===== src/rtl/result_bus_arbiter.sv =====
// Round-robin arbiter funnelling execution-unit results onto one registered result/carry broadcast bus.
// Optional macro RESULT_BUS_STATS_EN adds saturating per-unit grant counters and a conflict counter.
module result_bus_arbiter #(
  parameter int UNITS       = 4,
  parameter int RS_ID_WIDTH = 5
) (
  input  logic                         clk,
  input  logic                         rst,
  input  logic [UNITS-1:0]             unit_valid,
  output logic [UNITS-1:0]             unit_ready,
  input  logic [UNITS*RS_ID_WIDTH-1:0] unit_rs_id,
  input  logic [UNITS*5-1:0]           unit_reg_addr,
  input  logic [UNITS*32-1:0]          unit_result,
  input  logic [UNITS-1:0]             unit_ca_write,
  input  logic [UNITS-1:0]             unit_ca,
  input  logic                         bus_stall,
  output logic                         update_op_valid,
  output logic [RS_ID_WIDTH-1:0]       update_op_rs_id_out,
  output logic [31:0]                  update_op_value_out,
  output logic                         update_carry_valid,
  output logic [RS_ID_WIDTH-1:0]       update_carry_rs_id_out,
  output logic [31:0]                  update_carry_value_out,
  output logic [4:0]                   gpr_write_addr
`ifdef RESULT_BUS_STATS_EN
  ,
  output logic [UNITS*16-1:0]          grant_count,
  output logic [15:0]                  conflict_count
`endif
);

  localparam int                PTR_W    = (UNITS > 1) ? $clog2(UNITS) : 1;
  localparam logic [PTR_W:0]    UNITS_W  = (PTR_W+1)'(UNITS);
  localparam logic [PTR_W-1:0]  LAST_IDX = PTR_W'(UNITS - 1);

  logic [PTR_W-1:0]       ptr_q, ptr_d;
  logic                   grant_vld;
  logic [PTR_W-1:0]       grant_idx;
  logic [PTR_W:0]         cand;

  logic [RS_ID_WIDTH-1:0] sel_rs_id;
  logic [4:0]             sel_addr;
  logic [31:0]            sel_result;
  logic                   sel_ca_write;
  logic                   sel_ca;

  logic                   op_valid_q;
  logic                   carry_valid_q;
  logic [RS_ID_WIDTH-1:0] rs_id_q;
  logic [31:0]            value_q;
  logic [4:0]             addr_q;
  logic                   ca_q;

  // NOTE: every variable written in always_comb gets a default first, so no path can infer a latch.
  always_comb begin
    grant_vld = 1'b0;
    grant_idx = '0;
    cand      = '0;
    // Rotating scan: first valid unit at or after ptr, wrapping modulo UNITS.
    for (int k = 0; k < UNITS; k++) begin
      cand = {1'b0, ptr_q} + (PTR_W+1)'(k);
      if (cand >= UNITS_W) cand = cand - UNITS_W;
      if (!grant_vld && unit_valid[cand[PTR_W-1:0]]) begin
        grant_vld = 1'b1;
        grant_idx = cand[PTR_W-1:0];
      end
    end
    if (bus_stall || !rst) grant_vld = 1'b0;
  end

  assign unit_ready = grant_vld ? (UNITS'(1) << grant_idx) : '0;

  always_comb begin
    sel_rs_id    = '0;
    sel_addr     = '0;
    sel_result   = '0;
    sel_ca_write = 1'b0;
    sel_ca       = 1'b0;
    for (int i = 0; i < UNITS; i++) begin
      if (grant_idx == PTR_W'(i)) begin
        sel_rs_id    = unit_rs_id[i*RS_ID_WIDTH +: RS_ID_WIDTH];
        sel_addr     = unit_reg_addr[i*5 +: 5];
        sel_result   = unit_result[i*32 +: 32];
        sel_ca_write = unit_ca_write[i];
        sel_ca       = unit_ca[i];
      end
    end
  end

  always_comb begin
    ptr_d = ptr_q;
    if (grant_vld) ptr_d = (grant_idx == LAST_IDX) ? '0 : grant_idx + PTR_W'(1);
  end

  // NOTE: sequential state uses non-blocking assignments so all registers update from pre-edge values.
  always_ff @(posedge clk) begin
    if (!rst) begin
      ptr_q         <= '0;
      op_valid_q    <= 1'b0;
      carry_valid_q <= 1'b0;
      rs_id_q       <= '0;
      value_q       <= '0;
      addr_q        <= '0;
      ca_q          <= 1'b0;
    end else begin
      ptr_q         <= ptr_d;
      op_valid_q    <= grant_vld;
      carry_valid_q <= grant_vld & sel_ca_write;
      // Data fields hold between transfers; only the valids pulse.
      if (grant_vld) begin
        rs_id_q <= sel_rs_id;
        value_q <= sel_result;
        addr_q  <= sel_addr;
      end
      if (grant_vld && sel_ca_write) ca_q <= sel_ca;
    end
  end

  assign update_op_valid        = op_valid_q;
  assign update_op_rs_id_out    = rs_id_q;
  assign update_op_value_out    = value_q;
  assign gpr_write_addr         = addr_q;
  assign update_carry_valid     = carry_valid_q;
  assign update_carry_rs_id_out = rs_id_q;
  assign update_carry_value_out = {ca_q, 31'b0};

`ifdef RESULT_BUS_STATS_EN
  logic [15:0] grant_cnt_q [UNITS];
  logic [15:0] conflict_q;

  always_ff @(posedge clk) begin
    if (!rst) begin
      for (int i = 0; i < UNITS; i++) grant_cnt_q[i] <= '0;
      conflict_q <= '0;
    end else begin
      for (int i = 0; i < UNITS; i++) begin
        if (grant_vld && grant_idx == PTR_W'(i) && grant_cnt_q[i] != 16'hFFFF)
          grant_cnt_q[i] <= grant_cnt_q[i] + 16'd1;
      end
      if (!bus_stall && $countones(unit_valid) >= 2 && conflict_q != 16'hFFFF)
        conflict_q <= conflict_q + 16'd1;
    end
  end

  for (genvar g = 0; g < UNITS; g++) begin : g_cnt
    assign grant_count[g*16 +: 16] = grant_cnt_q[g];
  end
  assign conflict_count = conflict_q;
`endif

endmodule


===== config.mk =====
export PLATFORM = asap7
export DESIGN_NAME = result_bus_arbiter
export DESIGN_NICKNAME = d
export VERILOG_FILES = /design/src/rtl/result_bus_arbiter.sv
export SDC_FILE = /design/constraint.sdc
export NUM_CORES = 1
export LEC_CHECK = 0
export ABC_AREA = 1
export BUFFER_PORTS_ARGS = -buffer_cell BUFx3_ASAP7_75t_R
export CAP_MARGIN = 5
export CORE_MARGIN = 2.5
export CORE_UTILIZATION = 50
export CORNER = WC
export DETAILED_ROUTE_END_ITERATION = 10
export PLACE_DENSITY_LB_ADDON = 0.25
export SLEW_MARGIN = 20
export SYNTH_ARGS = -nofsm -noshare
export SYNTH_HDL_FRONTEND = slang
export SYNTH_SLANG_ARGS = --single-unit

===== constraint.sdc =====
# times in ps, capacitances in fF
create_clock -name clk -period 1280 [get_ports clk]
set_input_delay 64 -clock clk [delete_from_list [all_inputs] [get_ports clk]]
set_output_delay 64 -clock clk [all_outputs]
set_load 10 [all_outputs]

Yosys cells after proc, flatten, opt, wreduce, memory -nomap -nowiden:

Cells that the tools add are included.

* output and inout port bits: 85
* bits of input ports: 183
* register bits: 47
* logic and storage cells: 81

* reductions and logical operators: 10
* $add $sub $neg: 8
* shift operators: 1
* equality and inequality tests: 3
* order comparisons: 8
* mux-type cells: 43
* bitwise logic cells: 1

Operators with widths (number)
* two-way mux 32 bit: 4
* two-way mux 5 bit: 8
* two-way mux 2 bit: 9
* two-way mux 1 bit: 17
* < comparator 2 x 3 -> 1 bit (second input constant): 4
* >= comparator 3 bit (second input constant): 3
* binary-select mux 1 bit (select 2 bit): 4
* subtractor 2 x 1 -> 2 bit (second input constant): 4
* adder 2 x 2 -> 3 bit (second input constant): 2
* == test 2 bit (second input constant): 2
* logical AND 1 bit: 4
* logical NOT 1 bit: 4
* two-way mux 4 bit: 1
* left shift 1 x 2 -> 4 bit (first input constant): 1
* adder 2 x 1 -> 3 bit (second input constant): 1
* >= comparator 2 x 3 -> 1 bit (second input constant): 1
* adder 2 x 1 -> 2 bit (second input constant): 1
* == test 2 x 1 -> 1 bit (second input constant): 1
* logical NOT 2 bit: 1
* AND 1 bit: 1
* logical OR 1 bit: 1

Depth between registers and ports, before layout:

Gate-level depths: netlist of the first run.

* depth after elaboration: 20
* mapped depth: 15
* mapped depth without buffers: 14

Least setup slack after synthesis of the first run:

No wires, ideal clock.

* path kind: register -> output
* start: register ptr_q[0]
* end: output unit_ready[1]
* cell stages (with the launch flop): 13
* path buffers: 4
* arrival time: 524.0 ps
* required time: 1216.0 ps
* path slack: 692.0 ps
* path through: DFFHQNx1 > BUFx6f > INVx4 > NAND2x1 > NAND2x1 > NOR2x1 > AND2x2 > OR3x1 > BUFx3 > INVx3 > BUFx6f > BUFx4f > AND3x1

* cells in the longest elaborated chain, start to end: 16
* elaborated cells on any way between the ends: 40
* those cells by class: add/sub: 7; order compare: 4; shift: 1; mux: 22; reduce/logical: 6

Ends and longest elaborated chain
* start: declaration: line 35 `logic [PTR_W-1:0] ptr_q, ptr_d;`
* start signal: assignment: line 105 `ptr_q <= ptr_d;`
* parallel branches: the longest is 15 deep, another holds adder 2 x 1 -> 3 bit
* two-way mux 4 bit (*): line 70 `assign unit_ready = grant_vld ? (UNITS'(1) << grant_idx) : '0;`
* end: declaration: line 10 `output logic [UNITS-1:0] unit_ready,`

Mark *: on every way between the ends. The select of a mux whose other input is x is not followed.

Final worst setup path of the first run:

* start: register ptr_q[0]
* end: output unit_ready[0]

Same word-level chain as after synthesis.

==> results.json, run 1 <==
{
  "drt_iter0_markers": 108,
  "start_util_pct": 52.1,
  "yosys_warnings": 1,
  "syn_inst": 483,
  "first_global_vias": 5086,
  "outcome": "complete, no violations",
  "hold_viol": 0,
  "powerDensity_mw_per_mm2": 2160,
  "gp_congestion": 0.539,
  "synth_ff_type": "DFFHQNx1",
  "start_kind": "register",
  "numCtsBuffers": 5,
  "root_buffer": "BUFx2",
  "wl_um": 1950,
  "htree_levels": 2,
  "path_cells": "BUFx2 -> INVx4 -> NAND2x1 -> NAND2x1 -> NOR2x1 -> AND2x2 -> OR3x1 -> INVx4 -> BUFx16f -> NAND2x1 -> NOR2x1 -> BUFx3",
  "crit_arrival_ps": 729,
  "ir_worst_vdd_mv": 0.948,
  "vias": 5135,
  "die_h_um": 15.6,
  "drive_gt1_share_pct": 39.7,
  "dieArea_sq_um": 244,
  "yosys_register_bits": 47,
  "fmaxAchievable_mhz": 1260,
  "wire_per_inst_um": 2.53,
  "maxCapViolations": 0,
  "clk-insertion-delay-late_ps": 86,
  "slew_viol_final": 0,
  "core_area_sq_um": 108,
  "areaGrowthSynthToFinish_pct": 36.4,
  "cts_tree": "built",
  "syn_avg_cell_area_sq_um": 0.116,
  "synthSimpleGateAreaFrac_pct": 21.4,
  "slowest_delay_ps": 89,
  "clk_pin_slew_ps": 71,
  "io_buffers": 236,
  "grt_max_degree": 60,
  "synthXorXnorAreaFrac_pct": 0.570,
  "m2Wirelength_um": 573,
  "async_reset_ff_share_pct": 0,
  "path_common_cell": "NAND2x1",
  "grt_pass1_wl_um": 2840,
  "rows": 38,
  "cts_sinks": 47,
  "dr_wl_m4_um": 304,
  "worstMarginPinSlew_ps": 206,
  "ios": 268,
  "setup_violations": 0,
  "hp-class": "in2reg",
  "required_ps": 1216,
  "drc": 0,
  "m3WireLength_um": 795,
  "rsz0062_at_grt": "false",
  "avgViaCountPerCell": 6.66,
  "relSlewSlack_pct": 35.6,
  "first_pass_iters": 3,
  "cp-end-kind": "output pin",
  "dp_cells": 758,
  "dp_hpwl_um": 1640,
  "final_cell_mix": "BUFx3 (236), AO22x1 (84), INVx1 (56)",
  "cp_max_fo": 26,
  "final.setup.tns_ps": 0,
  "fin_crit_ps": 793,
  "nets": 877,
  "netlist-cell-type-count": 30,
  "gr-usage-all-layers_pct": 9.23,
  "syn_area_sq_um": 56.3,
  "synth_comb_area_leader": "compound AO/OA/AOI/OAI gates",
  "critical_path_class": "reg2out",
  "grt-ovfl-total": 0,
  "die_w_um": 15.6,
  "postCtsSetupRepairBufs": 0,
  "clk_path_buf_depth": 2,
  "cts-resized-gates": 0,
  "layout_commonest_cell": "BUFx3",
  "fin_crit_sh_pct": 61.9,
  "power_w": 0.000166,
  "p_leak_nw": 925,
  "slowest_stage": "DFFHQNx1",
  "ys_seq_area_share_pct": 24.4,
  "finalNonFillerCells": 771,
  "fin_worst_skew_ps": 10.3,
  "synth_compound_area_share_pct": 38.8,
  "synthAdderAreaFrac_pct": 0,
  "drtAntennaViolNets": 0,
  "worst_hold_slack_ps": 9.88,
  "diodes": 0
}
[final cells by class]
type                    count  area [sq um]
clock buffers               6         0.481
clock inverters             2         0.190
fillers                   615          31.3
inverters                  59          2.68
multi-input cells         306          34.2
flip-flops and latches     47          13.7
well taps                  76          2.22
tie cells                  31          1.36
repair buffers            244          21.9
[kinds of logic (layout without fill, tap and decap cells)]
logic type / count (synthesis) / after routing
AOI/OAI and AO/OA: 184 / 184
buffers and inverters: 129 / 311
and+or+nand+nor: 120 / 120
DFF: 47 / 47
xor gates and xnor gates: 2 / 2
other: 1 / 31
[critical path, delay by kind of cell (launching register included)]
kind	cells	cell delay, ps
flops	1	89
simple gates	7	256
buf+inv	5	279
[path summary, 6_finish.rpt]
kind	start	end	slack (ps)	depth (start not counted)
hold reg to reg	update_op_value_out[30]	update_op_value_out[30]	95	2
setup / recovery	ptr_q[0]	unit_ready[0]	487	12
setup reg to reg	ptr_q[0]	update_op_value_out[8]	559	13
hold / removal	unit_ca_write[3]	update_carry_valid	10	3
[metrics by stage]
stage | utilization (%) | worst slack [ps] | area [sq um]
2_1_floorplan | - | 692 | 57.6
3_3_place_gp | 69.4 | 571 | 75.0
3_5_place_dp | 69.4 | 548 | 75.0
4_1_cts | 70.1 | 435 | 75.7
5_1_grt | 71.0 | 454 | 76.7
6_report | 71.0 | 487 | 76.7
[registers in the layout, summed over array words and instances (netlist names)]
| signal | flops |
|---|---|
| ptr_q | 2 |
| update_carry_rs_id_out | 5 |
| update_op_valid | 1 |
| gpr_write_addr | 5 |
| update_carry_valid | 1 |
| ca_q | 1 |
| update_op_value_out | 32 |
[what timing repair did]
item                                    4_1_cts  5_1_grt
hold buffers                                  1        0
endpoints found under the setup margin        0        0
hold endpoints to repair                      1        0
[per-layer routing]
metal	GRT usage, %	vias up	share of wire (%)
M4	6.42	174	16
M1	-	2002	-
M3	16.4	407	41
M7	0	-	0
M6	0	0	0
M5	7.25	0	14
M2	15.9	2552	29
[synth_stat cells (4+ instances only)]
| cell type | number | share of area, % |
|---|---|---|
| AO22x1 | 84 | 20 |
| BUFx3 | 7 | 1.1 |
| NOR2x2 | 8 | 2.1 |
| NAND3x1 | 4 | 1.1 |
| NAND2x1 | 34 | 5.3 |
| NOR2x1 | 45 | 7.0 |
| AO21x1 | 32 | 5.0 |
| DFFHQNx1 | 47 | 24 |
| AOI21x1 | 40 | 8.3 |
| OAI21x1 | 26 | 5.4 |
| BUFx2 | 57 | 7.4 |
| OR3x1 | 12 | 1.9 |
| NAND2x2 | 6 | 1.6 |
| INVx1 | 57 | 4.4 |
[power by group]
group | internal [W] | switching [W] | leakage (nW) | total [W]
Combinational | 0.0000396 | 0.0000658 | 787 | 0.000106
Sequential | 0.0000409 | 0.00000218 | 129 | 0.0000432
Clock | 0.00000507 | 0.0000115 | 9.78 | 0.0000166
Total | 0.0000855 | 0.0000794 | 925 | 0.000166
Note: power is estimated with default switching activity, not from simulation.
==> run 2: changes to the inputs <==
--- a/config.mk
+++ b/config.mk
@@ -9,7 +9,7 @@
 export BUFFER_PORTS_ARGS = -buffer_cell BUFx3_ASAP7_75t_R
 export CAP_MARGIN = 5
 export CORE_MARGIN = 2.5
-export CORE_UTILIZATION = 50
+export CORE_UTILIZATION = 42
 export CORNER = WC
 export DETAILED_ROUTE_END_ITERATION = 10
 export PLACE_DENSITY_LB_ADDON = 0.25
==> constraint.sdc (replaced) <==
# times in ps, capacitances in fF
create_clock -name clk -period 653 [get_ports clk]
set_input_delay 32.65 -clock clk [delete_from_list [all_inputs] [get_ports clk]]
set_output_delay 32.65 -clock clk [all_outputs]
set_load 10 [all_outputs]
==> run 2 against run 1 <==
Utilization decreased by 11 points. Sequential cell count is the same. Clock skew shrank 4.8 ps. Critical endpoint is now unit_ready[3]. Register-to-register slack worse by 530 ps. Critical path type unchanged. Sequential share of layout area shrank 0.48 points. Clock power rose by 130%.
==> results.json, run 2 (same netlist as run 1, synthesis figures left out) <==
{
  "dieArea_sq_um": 275,
  "largest_reg_flops": 32,
  "first_global_vias": 5126,
  "worstMarginPinSlew_ps": 200,
  "fin_crit_sh_pct": 96.9,
  "r2r_cells": 14,
  "setup_violations": 0,
  "critical_path_class": "reg2out",
  "clk_pin_slew_ps": 41,
  "whs_path_depth": 4,
  "cp_max_fo": 17,
  "numCtsBuffers": 5,
  "root_buffer": "BUFx4",
  "stdcell_area_sq_um": 78.8,
  "postCtsSetupRepairBufs": 0,
  "wire_per_inst_um": 2.54,
  "drive_gt1_share_pct": 42.1,
  "worst_hold_slack_ps": 1.81,
  "layout_commonest_cell": "BUFx3",
  "clkPwrFrac_pct": 11.7,
  "avgViaCountPerCell": 6.73,
  "hold_viol": 0,
  "p_leak_nw": 948,
  "start_util_pct": 43.1,
  "grt_use_m4_pct": 5.26,
  "fin_ws_ps": 20.2,
  "first_pass_iters": 3,
  "clk_path_buf_depth": 2,
  "grt_use_m2_pct": 15.8,
  "maxCapViolations": 0,
  "die_h_um": 16.6,
  "fin_worst_skew_ps": 5.52,
  "worstHoldEndpoint": "update_carry_rs_id_out[2]",
  "start_kind": "register",
  "powerDensity_mw_per_mm2": 4240,
  "io_buffers": 236,
  "slew_viol_final": 0,
  "areaGrowthSynthToFinish_pct": 40.1,
  "ir_worst_vdd_mv": 1.39,
  "vias": 5407,
  "grtUsagem3_pct": 14.7,
  "post-place-ws_ps": 32.4,
  "final.setup.tns_ps": 0,
  "htree_levels": 2,
  "hp-class": "in2reg",
  "r2r-start": "ptr_q[0]",
  "rows": 42,
  "place_area_sq_um": 76.0,
  "crit_arrival_ps": 600,
  "power.share.switching_pct": 46.9,
  "drc": 0,
  "grt-ovfl-total": 0,
  "reg2reg_to": "update_op_value_out[2]",
  "wl_um": 2040,
  "dp_hpwl_um": 1720,
  "final_cell_mix": "BUFx3 (238), AO22x1 (84), INVx1 (56)",
  "p_switching_w": 0.000157,
  "die_w_um": 16.6,
  "clk-insertion-delay-late_ps": 84,
  "rsz0062_at_grt": "false",
  "outcome": "complete, no violations",
  "diodes": 0,
  "nets": 903,
  "pwr-share-seq_pct": 25.3,
  "gp_congestion": 0.563,
  "relSlewSlack_pct": 37.5,
  "combinationalPowerShare_pct": 63.1,
  "r2r_slack_ps": 32,
  "required_ps": 620,
  "core_area_sq_um": 130,
  "gr-usage-all-layers_pct": 8.65,
  "drtAntennaViolNets": 0,
  "fmaxAchievable_mhz": 1580,
  "grt_max_degree": 45,
  "grt_busiest_layer": "M2",
  "cts_sinks": 47,
  "hp-start": "unit_rs_id[12]",
  "grt_pass1_wl_um": 3000,
  "drt_iter0_markers": 68,
  "ios": 268,
  "cp-end-kind": "output pin",
  "cts_tree": "built",
  "fin_util_pct": 60.4,
  "fin_crit_ps": 633,
  "p_int_w": 0.000177
}
[run 2: cell types whose count changed in the layout (fill, tap and decap cells not counted), moves of 2 or more]
cell     delta
BUFx10      +2
BUFx4       +5
BUFx2      +19
BUFx3       +2
BUFx16f     -2
[run 2: metal layers]
| layer | routed length, um | share of wire [%] |
|---|---|---|
| M2 | 635 | 31 |
| M3 | 805 | 39 |
| M4 | 298 | 15 |
| M5 | 301 | 15 |
| M6 | 0 | 0 |
| M7 | 0 | 0 |
[run 2: worst max path at each step]
stage                  start                      end  cells past startpoint  slack, ps
detailed placement  ptr_q[0]  update_op_value_out[31]                     14         32
CTS                 ptr_q[0]            unit_ready[0]                     10         11
finish              ptr_q[0]            unit_ready[3]                      9         20
global placement    ptr_q[0]  update_op_value_out[31]                     14         50
global route        ptr_q[0]            unit_ready[3]                      9          5
floorplan           ptr_q[0]            unit_ready[1]                     12         96
[run 2: power by group through the flow]
stage,Clock (W),Sequential [W],Combinational [W]
global placement,0,0.0000873,0.000208
global route,0.0000415,0.0000851,0.000220
finish,0.0000390,0.0000846,0.000211
floorplan,0,0.0000868,0.000168
CTS,0.0000399,0.0000846,0.000211
detailed placement,0,0.0000874,0.000209
[run 2: worst max-delay path, cell delays in order, from the launching register on]
cell      delay, ps
DFFHQNx1         86
BUFx6f           50
XOR2x2           79
OAI21x1          37
NAND2x2          41
AND2x2           38
NOR2x1           22
NOR2x2           44
AND3x1           61
BUFx3            54
[run 2: area by class of cell]
type                       instances  area, sq um
inverter                          59         2.68
tap                               84         2.45
clock inverter                     1        0.102
sequential                        47         13.7
multi-input combinational        306         34.3
tie                               31         1.36
fill                             750         51.6
clock buffer                       6        0.714
timing repair buffer             270         23.5
[run 2: repair_timing]
action / CTS / global route
gates resized for setup: 0 / 4
hold buffers: 11 / 8
endpoints found under the hold margin: 10 / 7
endpoints found under the setup margin: 0 / 4
[run 2: metrics by stage]
| step | cells | power, W |
|---|---|---|
| after CTS | 794 | 0.000335 |
| after detailed placement | 776 | 0.000296 |
| after floorplan | 513 | 0.000255 |
| after global placement | 776 | 0.000295 |
| after global routing | 804 | 0.000347 |
| final | 804 | 0.000335 |
==> run 3: changes to the inputs <==
--- a/config.mk
+++ b/config.mk
@@ -9,7 +9,7 @@
 export BUFFER_PORTS_ARGS = -buffer_cell BUFx3_ASAP7_75t_R
 export CAP_MARGIN = 5
 export CORE_MARGIN = 2.5
-export CORE_UTILIZATION = 42
+export CORE_UTILIZATION = 50
 export CORNER = WC
 export DETAILED_ROUTE_END_ITERATION = 10
 export PLACE_DENSITY_LB_ADDON = 0.25
==> constraint.sdc (replaced) <==
# times in ps, capacitances in fF
create_clock -name clk -period 810 [get_ports clk]
set_input_delay 40.5 -clock clk [delete_from_list [all_inputs] [get_ports clk]]
set_output_delay 40.5 -clock clk [all_outputs]
set_load 10 [all_outputs]
==> run 3 against run 2 <==
Sequential cell count unchanged. Register-to-register slack worse by 8 ps. Wire length up 3.0%. Count of clock-buffer cells in the layout up 1. Worst hold slack better by 3.9 ps. Global-route usage up 0.83 points. Setup slack better by 3.7 ps. Largest power group unchanged. Utilization up 16 points. Critical path depth up 4. Sequential power down 19%. Clock power down 26%. Die area down 11%.
==> results.json, run 3 (same netlist as run 1, synthesis figures left out) <==
{
  "first_global_vias": 5196,
  "cts_sinks": 47,
  "final.setup.tns_ps": 0,
  "worst_hold_slack_ps": 5.73,
  "r2r-start": "ptr_q[0]",
  "die_h_um": 15.6,
  "post-place-ws_ps": 94.6,
  "dp_hpwl_um": 1670,
  "root_buffer": "BUFx2",
  "required_ps": 872,
  "first_pass_iters": 4,
  "grt_pass1_wl_um": 2920,
  "diodes": 0,
  "die_w_um": 15.6,
  "grt-ovfl-total": 0,
  "dieArea_sq_um": 244,
  "clk-insertion-delay-late_ps": 84,
  "cts-resized-gates": 0,
  "powerDensity_mw_per_mm2": 3420,
  "clk_pin_slew_ps": 65,
  "fin_crit_ps": 786,
  "areaGrowthSynthToFinish_pct": 46.6,
  "cp_max_fo": 44,
  "drc": 0,
  "setup_violations": 0,
  "gp_congestion": 0.554,
  "cp-end-kind": "register",
  "cts_hold_buf": 16,
  "fin_ws_ps": 23.9,
  "wire_per_inst_um": 2.45,
  "drt_iter0_markers": 124,
  "nets": 964,
  "ios": 268,
  "outcome": "complete, no violations",
  "maxCapViolations": 0,
  "hold_viol": 0,
  "postCtsSetupRepairBufs": 0,
  "start_kind": "register",
  "rows": 38,
  "worstMarginPinSlew_ps": 244,
  "wl_um": 2100,
  "num-fill-cells": 536,
  "start_util_pct": 52.1,
  "stdcell_area_sq_um": 82.5,
  "fin_worst_skew_ps": 7.91,
  "htree_levels": 2,
  "largest_reg_flops": 32,
  "clk_path_buf_depth": 2,
  "layout_commonest_cell": "BUFx3",
  "gr-usage-all-layers_pct": 9.48,
  "core_area_sq_um": 108,
  "drtAntennaViolNets": 0,
  "numCtsBuffers": 5,
  "fmaxAchievable_mhz": 1270,
  "slew_viol_final": 0,
  "hp-start": "unit_result[73]",
  "cts_tree": "built",
  "io_buffers": 236,
  "grt_max_degree": 45,
  "vias": 5579,
  "fin_crit_sh_pct": 97.0,
  "p_leak_nw": 1000,
  "final_cell_mix": "BUFx3 (237), BUFx2 (99), AO22x1 (84)",
  "crit_arrival_ps": 849,
  "critical_path_class": "reg2reg",
  "drive_gt1_share_pct": 46.4,
  "place_area_sq_um": 75.2,
  "ir_worst_vdd_mv": 1.72,
  "relSlewSlack_pct": 23.8,
  "hp-class": "in2reg",
  "rsz0062_at_grt": "false",
  "cp-startpoint": "ptr_q[0]",
  "avgViaCountPerCell": 6.50
}
## run 3: cell type report
class	instances	area (sq um)	share of cell area [%]
clock inverters	1	0.0729	0.0884
inverters	59	2.68	3.25
flip-flops and latches	47	13.7	16.6
repair buffers	331	27.6	33.4
tie cells	31	1.36	1.64
multi-input cells	306	34.2	41.4
well taps	76	2.22	2.69
clock buffers	7	0.685	0.831
## run 3: per-stage QoR
stage / instances / power (W) / utilization [%]
3_3_place_gp: 760 / 0.000235 / 69.6
5_1_grt: 858 / 0.000292 / 76.3
2_1_floorplan: 513 / 0.000206 / -
4_1_cts: 784 / 0.000266 / 71.3
6_report: 858 / 0.000282 / 76.3
3_5_place_dp: 760 / 0.000237 / 69.6
## run 3: where the power goes
part	internal [W]	switching (W)	total, W
combinational	0.0000754	0.000108	0.000185
sequential	0.0000646	0.00000425	0.0000689
clock	0.0000112	0.0000175	0.0000288
## run 3: path summary, 6_finish.rpt
| check | end | slack (ps) | cells after the start |
|---|---|---|---|
| setup reg to reg | update_op_value_out[24] | 24 | 13 |
| setup / recovery | update_op_value_out[24] | 24 | 13 |
| hold / removal | update_op_value_out[9] | 6 | 4 |
| hold reg to reg | update_op_value_out[21] | 96 | 2 |
## run 3: layer usage
layer	track usage, %	vias to the layer above	wire, um
M7	0	-	0
M6	0	2	0
M5	7.80	2	308
M4	6.66	173	324
M3	17.0	476	885
M2	15.9	2750	584
M1	-	2176	-
## run 3: worst max-delay path, cell delays in order (launching register included)
cell	delay, ps
DFFHQNx1	165
BUFx3	75
XOR2x2	76
OAI21x1	37
NAND2x2	39
NAND2x1	24
OAI21x1	21
NOR2x2	40
NOR2x2	103
AO22x1	74
BUFx2	31
NOR2x1	14
BUFx2	32
AOI21x1	16
